$ cat src/rtl/kb_decode_pkg.sv
// Shared types and constants for the keyboard ASCII-decimal decode path.
package kb_decode_pkg;

    typedef logic [1:0] state_t;

    localparam state_t IDLE = 2'd0;
    localparam state_t CONV = 2'd1;
    localparam state_t DONE = 2'd2;

    localparam logic [7:0] ASCII_ZERO = 8'h30;
    localparam logic [7:0] ASCII_NINE = 8'h39;

endpackage

$ cat src/rtl/ascii_digit.sv
// Combinational ASCII character to BCD digit mapper with validity flag.
module ascii_digit
    import kb_decode_pkg::*;
(
    input  logic [7:0] ch,
    output logic [3:0] value,
    output logic       is_digit
);

    always_comb begin
        is_digit = (ch >= ASCII_ZERO) && (ch <= ASCII_NINE);
        // Within '0'..'9' the low nibble equals ch - 8'h30.
        value    = is_digit ? ch[3:0] : 4'd0;
    end

endmodule

$ cat src/rtl/ascii_decimal_decoder.sv
// Sequential ASCII-decimal to binary converter, one digit per clock, valid/ready both sides.
// Define KB_DECODE_SAT_EN to clamp the result to all-ones on overflow instead of wrapping.
module ascii_decimal_decoder
    import kb_decode_pkg::*;
#(
    parameter int unsigned N_DIGITS = 4,
    parameter int unsigned OUT_W    = 18
) (
    input  logic                  clk,
    input  logic                  rst,
    input  logic [8*N_DIGITS-1:0] buffer,
    input  logic                  buffer_valid,
    output logic                  in_ready,
    output logic [OUT_W-1:0]      buff_value,
    output logic                  out_valid,
    input  logic                  out_ready,
    output logic                  err,
    output logic                  ovf
);

    localparam int unsigned CNT_W = $clog2(N_DIGITS + 1);
    localparam logic [CNT_W-1:0] LAST_DIGIT = CNT_W'(N_DIGITS - 1);

    state_t                  state_q, state_d;
    logic [8*N_DIGITS-1:0]   shreg_q, shreg_d;
    logic [OUT_W-1:0]        acc_q, acc_d;
    logic                    err_q, err_d;
    logic                    ovf_q, ovf_d;
    logic [CNT_W-1:0]        cnt_q, cnt_d;

    logic [3:0]              digit;
    logic                    is_digit;
    logic [OUT_W+3:0]        acc_ext;
    logic [OUT_W+3:0]        acc_next;
    logic                    carry;

    ascii_digit u_ascii_digit (
        .ch       (shreg_q[8*N_DIGITS-1 -: 8]),
        .value    (digit),
        .is_digit (is_digit)
    );

    // acc*10 + d, with four guard bits to catch the overflow.
    always_comb begin
        acc_ext  = {4'b0000, acc_q};
        acc_next = (acc_ext << 3) + (acc_ext << 1) + {{OUT_W{1'b0}}, digit};
        carry    = |acc_next[OUT_W+3:OUT_W];
    end

    always_comb begin
        state_d = state_q;
        shreg_d = shreg_q;
        acc_d   = acc_q;
        err_d   = err_q;
        ovf_d   = ovf_q;
        cnt_d   = cnt_q;
        case (state_q)
            IDLE: begin
                if (buffer_valid) begin
                    shreg_d = buffer;
                    acc_d   = '0;
                    err_d   = 1'b0;
                    ovf_d   = 1'b0;
                    cnt_d   = '0;
                    state_d = CONV;
                end
            end
            CONV: begin
                shreg_d = shreg_q << 8;
                if (!is_digit) err_d = 1'b1;
                if (carry)     ovf_d = 1'b1;
`ifdef KB_DECODE_SAT_EN
                acc_d = (ovf_q || carry) ? {OUT_W{1'b1}} : acc_next[OUT_W-1:0];
`else
                acc_d = acc_next[OUT_W-1:0];
`endif
                cnt_d = cnt_q + CNT_W'(1);
                if (cnt_q == LAST_DIGIT) state_d = DONE;
            end
            DONE: begin
                if (out_ready) state_d = IDLE;
            end
            default: state_d = IDLE;
        endcase
    end

    always_ff @(posedge clk) begin
        if (rst) begin
            state_q <= IDLE;
            shreg_q <= '0;
            acc_q   <= '0;
            err_q   <= 1'b0;
            ovf_q   <= 1'b0;
            cnt_q   <= '0;
        end else begin
            state_q <= state_d;
            shreg_q <= shreg_d;
            acc_q   <= acc_d;
            err_q   <= err_d;
            ovf_q   <= ovf_d;
            cnt_q   <= cnt_d;
        end
    end

    always_comb begin
        in_ready   = (state_q == IDLE) && !rst;
        out_valid  = (state_q == DONE);
        buff_value = acc_q;
        err        = err_q;
        ovf        = ovf_q;
    end

endmodule

$ cat config.mk
export PLATFORM = asap7
export DESIGN_NAME = ascii_decimal_decoder
export DESIGN_NICKNAME = d
export VERILOG_FILES = /design/src/rtl/kb_decode_pkg.sv /design/src/rtl/ascii_digit.sv /design/src/rtl/ascii_decimal_decoder.sv
export SDC_FILE = /design/constraint.sdc
export NUM_CORES = 1
export LEC_CHECK = 0
export ABC_CLOCK_PERIOD_IN_PS = 1000
export BUFFER_PORTS_ARGS = -buffer_cell BUFx2_ASAP7_75t_R
export CORE_MARGIN = 3
export CORE_UTILIZATION = 40
export CORNER = BC
export DETAILED_ROUTE_END_ITERATION = 6
export PLACE_DENSITY = 0.6
export SLEW_MARGIN = 5
export SYNTH_ARGS = -nofsm -noshare
export SYNTH_HDL_FRONTEND = slang
export SYNTH_SLANG_ARGS = --single-unit
$ cat constraint.sdc
# times in ps, capacitances in fF
create_clock -name clk -period 1000 [get_ports clk]
set_clock_uncertainty 20 [all_clocks]
set_input_delay 100 -clock clk [delete_from_list [all_inputs] [get_ports clk]]
set_output_delay 100 -clock clk [all_outputs]
set_load 1 [all_outputs]
==> results.ini, run 1 <==
[status]
status = finished clean

[cts]
postCtsHoldBufs = 0
insertion_delay_ps = 47
clk_path_buf_depth = 2
cts_resized = 0
cts_tree = done
h-tree-depth = 3
cts.sinks = 57
cts-buffers-inserted = 9
postCtsSetupBuffers = 0
clk_pin_slew_ps = 16
cts-root-buf = BUFx4

[yosys]
yosys_warnings = 1
async_flop_share_pct = 0
syn-cell-area_sq_um = 68.4
synthCells = 542
synth_area_leaders = DFFHQNx1 (24%), AOI211x1 (6.9%), XNOR2x2 (6.3%)
yosys.area.top_type = DFFHQNx1
yosys.cell_count.top_type = DFFHQNx1
synth.distinct_cells = 44
yosysTopAreaCellShare_pct = 24.3
synthTopCellsByCount = DFFHQNx1 (57), NAND2x1 (41), INVx1 (38), OR3x1 (38), AND2x2 (35)
syn_nets = 581
ys.flop_type = DFFHQNx1
synth_seq_area_share_pct = 24.3
synth_area_per_cell_sq_um = 0.126
ys_seq_elements = 57

[timing]
hold_slack_ps = 19.9
maxSlewHeadroom_pct = 37.5
fmax_mhz = 2300
finalSetupViolCount = 0
worst_slew_pin_slew_ps = 200
rsz0062_at_grt = false
fin_ws_ps = 565
fin_crit_sh_pct = 43.5
slew_viol_final = 0
hold_viol = 0
layout_min_cycle_time_ps = 435
fin_tns_setup_ps = 0

[critical_path]
arrival_ps = 454
path_class = register to register
cp-start-kind = register
cp_max_fo = 6
critPathCaptureType = register
cp.required_ps = 1019

[layout]
syn_to_final_growth_pct = 8.32
drive_above_1_share_pct = 42.4
fill_cells = 814
finalNetCount = 607
design_area_sq_um = 74.1
num_antenna_cells = 0

[detailed_routing]
ant_nets = 0
drt_iter0_drc = 172
first_pass_iters = 2
wl_microns = 1570
avgRoutedWirePerCell_microns = 2.36
drc = 0
vias = 5057
drt-vias-per-instance = 7.58

[floorplanning]
core_area_sq_um = 165
fp.dieH_microns = 19.1
placementRows = 47
boundaryPins = 58
start_util_pct = 41.4
dieArea_sq_um = 364
die_w_microns = 19.1

[place]
hpwl_microns = 1170
place_congestion = 0.554
dpl-instance-area_sq_um = 71.9
dpl_worst_slack_ps = 565
portBuffers = 57

[grt]
grt_max_degree = 62
grt_remaining_overflow = 0
grt_pass1_vias = 4639
grt_pass1_wl_microns = 2440
grt_usage_pct = 5.20

[power]
p_total_w = 0.000234
peakVddDrop_mv = 0.878
leakage_nw = 47.2
powerDensity_mw_per_mm2 = 3150

[job]
maxCapViolCount = 0

[min_path]
hold_path.class = register to register

## sequential cells by signal (all words and copies together), names as in the netlist
name	cells
ovf	1
state_q	2
err	1
cnt_q	3
shreg_q	32
buff_value	18
## critical path: stages, from the launching register on
cell and delay [ps]:
DFFHQNx1 54, AOI21x1 10, OR4x1 41, NOR2x1 15
FAx1 50, FAx1 45, INVx1 24, OA211x2 29
OR3x1 23, AO221x1 33, OA211x2 29, OA31x2 19
XNOR2x1 10, OA31x2 22
## final timing paths
path                             startpoint          end  slack [ps]  depth (start not counted)
worst max-delay path            shreg_q[26]          ovf         565                         13
worst max register to register  shreg_q[26]          ovf         565                         13
worst min-delay path            shreg_q[23]  shreg_q[23]          20                          1
worst min register to register  shreg_q[23]  shreg_q[23]          20                          1
## power by group
part | switching [W] | internal, W
clock | 0.0000350 | 0.0000518
combinational | 0.0000241 | 0.0000201
sequential | 0.00000631 | 0.0000962
## kinds of logic after synthesis
logic type      Yosys count  share of synthesized area, %
compound gates          157                          30.3
xor+xnor                 43                          10.1
fa+ha+maj                10                          2.24
buf+inv                  86                          7.97
flops                    57                          24.3
simple gates            189                          25.0
## area by class of cell
cell class	count	area, sq um	area share [%]
Clock buffer	14	1.97	2.66
Clock inverter	2	0.175	0.236
Inverter	43	1.95	2.64
Multi-Input combinational cell	399	46.4	62.6
Sequential cell	57	16.6	22.4
Tap cell	94	2.74	3.70
Timing Repair Buffer	58	4.24	5.73
## layout by cell type, fill, tap and decap left out, drive strengths merged
cell / count
AND2: 35
AND3: 20
AND4: 7
AO21: 21
AO211: 2
AO22: 8
AO221: 3
AO31: 4
AO32: 8
AOI21: 10
AOI211: 27
AOI22: 6
AOI221: 1
BUF: 72
DFFHQN: 57
FA: 3
INV: 45
MAJ: 7
NAND2: 41
NAND3: 2
NOR2: 18
NOR3: 1
OA21: 19
OA211: 31
OA22: 1
OA31: 4
OA33: 1
OAI21: 8
OAI22: 3
OR2: 15
OR3: 38
OR4: 10
OR5: 2
XNOR2: 30
XOR2: 13
## routing by layer
metal  global-route usage, %  part of all wire (%)  vias up  wire length (microns)
M1                         -                     -     1962                      -
M2                      11.2                    38     2793                    590
M3                      9.92                    48      245                    750
M4                      1.83                   8.5       57                    134
M5                      2.45                   6.0        0                     94
M6                         0                     0        0                      0
M7                         0                     0        -                      0
## through the flow
stage,instances,utilization [%]
global placement,651,43.6
floorplan,542,-
finish,667,44.8
CTS,667,44.8
global route,667,44.8
detailed placement,651,43.6
(Power assumes the default switching activity.)
==> run 2: changes to the inputs <==
--- a/config.mk
+++ b/config.mk
@@ -5,7 +5,7 @@
 export SDC_FILE = /design/constraint.sdc
 export NUM_CORES = 1
 export LEC_CHECK = 0
-export ABC_CLOCK_PERIOD_IN_PS = 1000
+export ABC_CLOCK_PERIOD_IN_PS = 450
 export BUFFER_PORTS_ARGS = -buffer_cell BUFx2_ASAP7_75t_R
 export CORE_MARGIN = 3
 export CORE_UTILIZATION = 40
==> constraint.sdc (replaced) <==
# times in ps, capacitances in fF
create_clock -name clk -period 450 [get_ports clk]
set_clock_uncertainty 20 [all_clocks]
set_input_delay 45 -clock clk [delete_from_list [all_inputs] [get_ports clk]]
set_output_delay 45 -clock clk [all_outputs]
set_load 1 [all_outputs]
==> results.ini, run 2 (same netlist as run 1, synthesis figures left out) <==
[status]
status = finished clean

[timing]
fin_tns_setup_ps = 0  ; unchanged
fmax_mhz = 2390  ; +3.8%
hold_slack_ps = 2.50  ; -17.4 ps
fin_crit_sh_pct = 93.1  ; +50 points
rsz0062_at_grt = false
worst_slew_pin_slew_ps = 139  ; -60.5 ps
hold_viol = 0  ; unchanged
finalSetupViolCount = 0  ; unchanged
slew_viol_final = 0  ; unchanged
maxSlewHeadroom_pct = 56.4  ; +19 points
layout_min_cycle_time_ps = 419  ; -15.8 ps

[power]
clkPwrFrac_pct = 39.6  ; +2.4 points
powerDensity_mw_per_mm2 = 7240  ; +130%
p_seq_share_pct = 42.0  ; -1.9 points
peakVddDrop_mv = 2.13  ; +140%
p_switching_w = 0.000148  ; +130%
p_int_w = 0.000392  ; +130%
p_total_w = 0.000541  ; +130%
power_frac_comb_pct = 18.3  ; -0.6 points
leakage_nw = 47.8  ; +1.3%
switching_share_pct = 27.5  ; -0.56 points

[place]
place_congestion = 0.568  ; +2.5%
portBuffers = 57  ; unchanged
hpwl_microns = 1190  ; +1.3%

[detailed_routing]
first_pass_iters = 4  ; +2
m4_wirelength_microns = 136  ; +1.5%
drt_iter0_drc = 115  ; -33%
drc = 0  ; unchanged
m2_length_microns = 589  ; -0.17%
m3_length_microns = 784  ; +4.5%
wl_microns = 1620  ; +2.8%
ant_nets = 0  ; unchanged
vias = 5069  ; +0.24%
drt-vias-per-instance = 7.57  ; -0.21%
avgRoutedWirePerCell_microns = 2.41  ; +2.3%

[critical_path]
r2r_slack_ps = 31  ; -534 ps
path_class = register to register
startpoint = shreg_q[26]
path_cells = AOI21x1 -> OR4x1 -> NOR2x1 -> FAx1 -> FAx1 -> INVx1 -> OA211x2 -> OR3x1 -> AO221x1 -> OA211x2 -> OA31x2 -> XNOR2x1 -> OA31x2
r2r.worst_path.cells = 13  ; unchanged
critPathCaptureType = register
cpPeakStageDelay_ps = 55  ; about the same
path_delay_family = compound AO/OA/AOI/OAI gates
cp-start-kind = register
cp.required_ps = 469  ; -550 ps
worst-path-buf-inv = 1  ; unchanged
cp_max_fo = 6  ; unchanged
r2r_end = ovf
arrival_ps = 438  ; -16 ps
crit_slowest_cell = DFFHQNx1
r2r_start = shreg_q[26]

[grt]
grt_pass1_vias = 4623  ; -0.34%
grt_max_degree = 53  ; -15%
grt_pass1_wl_microns = 2450  ; +0.16%
grt_usage_pct = 5.24  ; +0.035 points
grt_remaining_overflow = 0  ; unchanged

[layout]
final_common_cell = BUFx2
num_antenna_cells = 0  ; unchanged
syn_to_final_growth_pct = 9.15
largest_reg_flops = 32  ; unchanged
seq_area_sq_um = 16.6  ; unchanged
finalNetCount = 610  ; +0.49%
top_register = shreg_q
drive_above_1_share_pct = 42.7  ; +0.30 points
final_cell_mix = BUFx2 (59), DFFHQNx1 (57), NAND2x1 (40)
multi_input_area_sq_um = 46.4  ; unchanged
fill_cells = 873  ; +7.2%

[min_path]
worstHoldStart = buffer[0]
hold-path-endpoint = shreg_q[0]
hold_path.class = primary input to register
min_path_cells = 3  ; +2

[cts]
clk_path_buf_depth = 2  ; unchanged
h-tree-depth = 3  ; unchanged
postCtsSetupBuffers = 0  ; unchanged
postCtsHoldBufs = 0  ; unchanged
cts.sinks = 57  ; unchanged
cts_tree = done
cts_resized = 0  ; unchanged
insertion_delay_ps = 47  ; about the same
cts-root-buf = BUFx4
clk_pin_slew_ps = 17  ; about the same
cts-buffers-inserted = 9  ; unchanged

[job]
maxCapViolCount = 0  ; unchanged

[floorplanning]
boundaryPins = 58  ; unchanged
die_w_microns = 19.1  ; unchanged
placementRows = 47  ; unchanged
dieArea_sq_um = 364  ; unchanged
start_util_pct = 41.4  ; unchanged
fp.dieH_microns = 19.1  ; unchanged
core_area_sq_um = 165  ; unchanged

[run 2: changes by cell type in the layout (fill, tap and decap cells not counted), sizes merged]
cell  previous run  this run
INV             45        44
BUF             72        76
[run 2: power by group through the flow]
stage | Combinational [W] | Sequential [W] | Clock, W
final | 0.0000992 | 0.000227 | 0.000214
after global routing | 0.000104 | 0.000228 | 0.000223
after CTS | 0.0000996 | 0.000227 | 0.000216
after detailed placement | 0.0000990 | 0.000234 | 0
after global placement | 0.0000989 | 0.000234 | 0
after floorplan | 0.0000851 | 0.000231 | 0
[run 2: metrics by stage]
| stage | cell area (sq um) | utilization (%) | setup WS, ps | cells |
|---|---|---|---|---|
| detailed placement | 72.2 | 43.7 | 32.5 | 654 |
| global placement | 72.2 | 43.7 | 39.1 | 654 |
| finish | 74.6 | 45.2 | 31.2 | 670 |
| CTS | 74.6 | 45.2 | 34.9 | 670 |
| global route | 74.6 | 45.2 | 20.8 | 670 |
| floorplan | 68.4 | - | 33.7 | 542 |
[run 2: worst max-delay path by stage]
stage	endpoint	slack, ps	cells past startpoint
2_1_floorplan	ovf	34	13
3_3_place_gp	ovf	39	13
3_5_place_dp	ovf	33	13
4_1_cts	ovf	35	13
5_1_grt	ovf	21	13
6_report	ovf	31	13
[run 2: worst min-delay path, cell delays in order]
cell and delay (ps):
BUFx2 10, AO22x1 14, AND2x2 13
[run 2: area by class of cell]
cell class,count,area share [%]
Inverter,43,2.62
Clock inverter,1,0.137
Clock buffer,15,3.07
Timing Repair Buffer,61,6.11
Tap cell,94,3.67
Multi-Input combinational cell,399,62.1
Sequential cell,57,22.3
[run 2: metal layers]
| metal | vias up | share of wire [%] | global-route usage [%] |
|---|---|---|---|
| M1 | 1968 | - | - |
| M7 | - | 0 | 0 |
| M2 | 2772 | 36 | 10.8 |
| M6 | 0 | 0 | 0 |
| M3 | 269 | 49 | 10.2 |
| M4 | 60 | 8.4 | 1.84 |
| M5 | 0 | 6.5 | 2.64 |
==> run 3: changes to the inputs <==
--- a/config.mk
+++ b/config.mk
@@ -12,6 +12,7 @@
 export CORNER = BC
 export DETAILED_ROUTE_END_ITERATION = 6
 export PLACE_DENSITY = 0.6
+export REMOVE_ABC_BUFFERS = 1
 export SLEW_MARGIN = 5
 export SYNTH_ARGS = -nofsm -noshare
 export SYNTH_HDL_FRONTEND = slang
==> results.ini, run 3 (same netlist as run 1, synthesis figures left out) <==
[cts]
cts-buffers-inserted = 9  ; unchanged
clk_path_buf_depth = 2  ; unchanged
cts.sinks = 57  ; unchanged
postCtsSetupBuffers = 0  ; unchanged
cts_resized = 0  ; unchanged
postCtsHoldBufs = 0  ; unchanged
h-tree-depth = 3  ; unchanged
insertion_delay_ps = 47  ; about the same
cts-root-buf = BUFx4
clk_pin_slew_ps = 16  ; about the same
cts_tree = done

[timing]
finalSetupViolCount = 0  ; unchanged
worst_slew_pin_slew_ps = 149  ; +9.44 ps
maxSlewHeadroom_pct = 53.5  ; -3.0 points
hold_viol = 0  ; unchanged
slew_viol_final = 0  ; unchanged
layout_min_cycle_time_ps = 413  ; -6.20 ps
fin_crit_sh_pct = 91.7  ; -1.4 points
hold_slack_ps = 2.22  ; -0.279 ps
rsz0062_at_grt = false
fin_tns_setup_ps = 0  ; unchanged
fmax_mhz = 2420  ; +1.5%

[power]
power_frac_comb_pct = 18.4  ; about the same
clkPwrFrac_pct = 39.5  ; about the same
p_switching_w = 0.000147  ; -1.3%
leakage_nw = 47.9  ; +0.27%
switching_share_pct = 27.2  ; -0.27 points
p_seq_share_pct = 42.1  ; about the same
peakVddDrop_mv = 2.15  ; +0.82%
p_int_w = 0.000393  ; +0.10%
powerDensity_mw_per_mm2 = 7210  ; -0.52%

[detailed_routing]
drt_iter0_drc = 120  ; +4.3%
first_pass_iters = 4  ; unchanged
m4_wirelength_microns = 218  ; +60%
avgRoutedWirePerCell_microns = 2.35  ; -2.7%
drt-vias-per-instance = 7.49  ; -1.0%
drc = 0  ; unchanged
m2_length_microns = 540  ; -8.3%
m3_length_microns = 782  ; -0.26%
wl_microns = 1580  ; -2.4%
ant_nets = 0  ; unchanged
vias = 5032  ; -0.73%

[critical_path]
critPathCaptureType = register
worst-path-buf-inv = 1  ; unchanged
cp_max_fo = 6  ; unchanged
path_class = register to register
arrival_ps = 432  ; -6 ps
path_cells = AOI21x1 -> OR4x1 -> NOR2x1 -> FAx1 -> FAx1 -> INVx1 -> OA211x2 -> OR3x1 -> AO221x1 -> OA211x2 -> OA31x2 -> XNOR2x1 -> OA31x2
cpPeakStageDelay_ps = 58  ; +3 ps
path_delay_family = compound AO/OA/AOI/OAI gates
cp.required_ps = 470  ; about the same
cp-start-kind = register
crit_slowest_cell = FAx1

[place]
place_congestion = 0.541  ; -4.8%
numPlacedInstances = 654  ; unchanged
hpwl_microns = 1140  ; -4.4%
portBuffers = 57  ; unchanged

[layout]
seq_area_sq_um = 16.6  ; unchanged
fill_cells = 859  ; -1.6%
num_antenna_cells = 0  ; unchanged
drive_above_1_share_pct = 42.9  ; +0.20 points
final_cell_mix = BUFx2 (60), DFFHQNx1 (57), NAND2x1 (40)
top_register = shreg_q
fin_cells = 672  ; +0.30%
finalNetCount = 613  ; +0.49%
multi_input_area_sq_um = 46.4  ; unchanged
largest_reg_flops = 32  ; unchanged
syn_to_final_growth_pct = 9.42
final_common_cell = BUFx2

[floorplanning]
boundaryPins = 58  ; unchanged
start_util_pct = 41.4  ; unchanged
placementRows = 47  ; unchanged
fp.dieH_microns = 19.1  ; unchanged
die_w_microns = 19.1  ; unchanged
dieArea_sq_um = 364  ; unchanged
core_area_sq_um = 165  ; unchanged

[grt]
grt_max_degree = 57  ; +7.5%
grt_remaining_overflow = 0  ; unchanged
grt_pass1_vias = 4605  ; -0.39%
grt_pass1_wl_microns = 2420  ; -1.1%
grt_usage_pct = 5.13  ; -0.11 points

[job]
maxCapViolCount = 0  ; unchanged

[status]
status = finished clean

[min_path]
hold_path.class = primary input to register

[run 3: changes by cell type in the layout (fill, tap and decap cells not counted), sizes merged]
cell	delta
BUF	+2
[run 3: power by group through the flow]
stage / clock network (W) / logic [W] / registers, W
6_report: 0.000213 / 0.0000994 / 0.000227
5_1_grt: 0.000222 / 0.000104 / 0.000228
4_1_cts: 0.000216 / 0.0000995 / 0.000227
3_5_place_dp: 0 / 0.0000990 / 0.000233
3_3_place_gp: 0 / 0.0000987 / 0.000233
2_1_floorplan: 0 / 0.0000772 / 0.000232
[run 3: worst register-to-register path, stage delays in order (launching register included)]
cell and delay [ps]:
DFFHQNx1 54, AOI21x1 10, OR4x1 40, NOR2x1 16
FAx1 58, FAx1 27, INVx1 20, OA211x2 23
OR3x1 14, AO221x1 31, OA211x2 29, OA31x2 24
XNOR2x1 16, OA31x2 23
[run 3: metal layers]
| layer | vias up | GRT usage (%) | share of wire (%) |
|---|---|---|---|
| M7 | - | 0 | 0 |
| M6 | 0 | 0 | 0 |
| M5 | 0 | 1.08 | 2.2 |
| M4 | 43 | 3.61 | 14 |
| M3 | 273 | 10.2 | 50 |
| M2 | 2743 | 10.0 | 34 |
| M1 | 1973 | - | - |
[run 3: path summary, 6_finish.rpt]
path / to / cells after the start / slack [ps] / start
hold reg to reg: shreg_q[14] / 1 / 20 / shreg_q[14]
hold / removal: state_q[1] / 3 / 2 / out_ready
setup reg to reg: ovf / 13 / 37 / shreg_q[26]
setup / recovery: ovf / 13 / 37 / shreg_q[26]
[run 3: cell type report]
type                            instances  area share, %
Sequential cell                        57           22.2
Inverter                               43           2.61
Clock buffer                           14           3.02
Multi-Input combinational cell        399           62.0
Tap cell                               94           3.66
Timing Repair Buffer                   64           6.39
Clock inverter                          1          0.136
[run 3: through the flow]
stage	instance area (sq um)	power (W)	setup slack, ps	utilization [%]
after floorplan	64.9	0.000309	33.5	-
after global placement	72.2	0.000332	40.0	43.7
after detailed placement	72.2	0.000332	35.6	43.7
after CTS	74.6	0.000542	38.1	45.2
after global routing	74.8	0.000554	25.7	45.3
final	74.8	0.000539	37.4	45.3
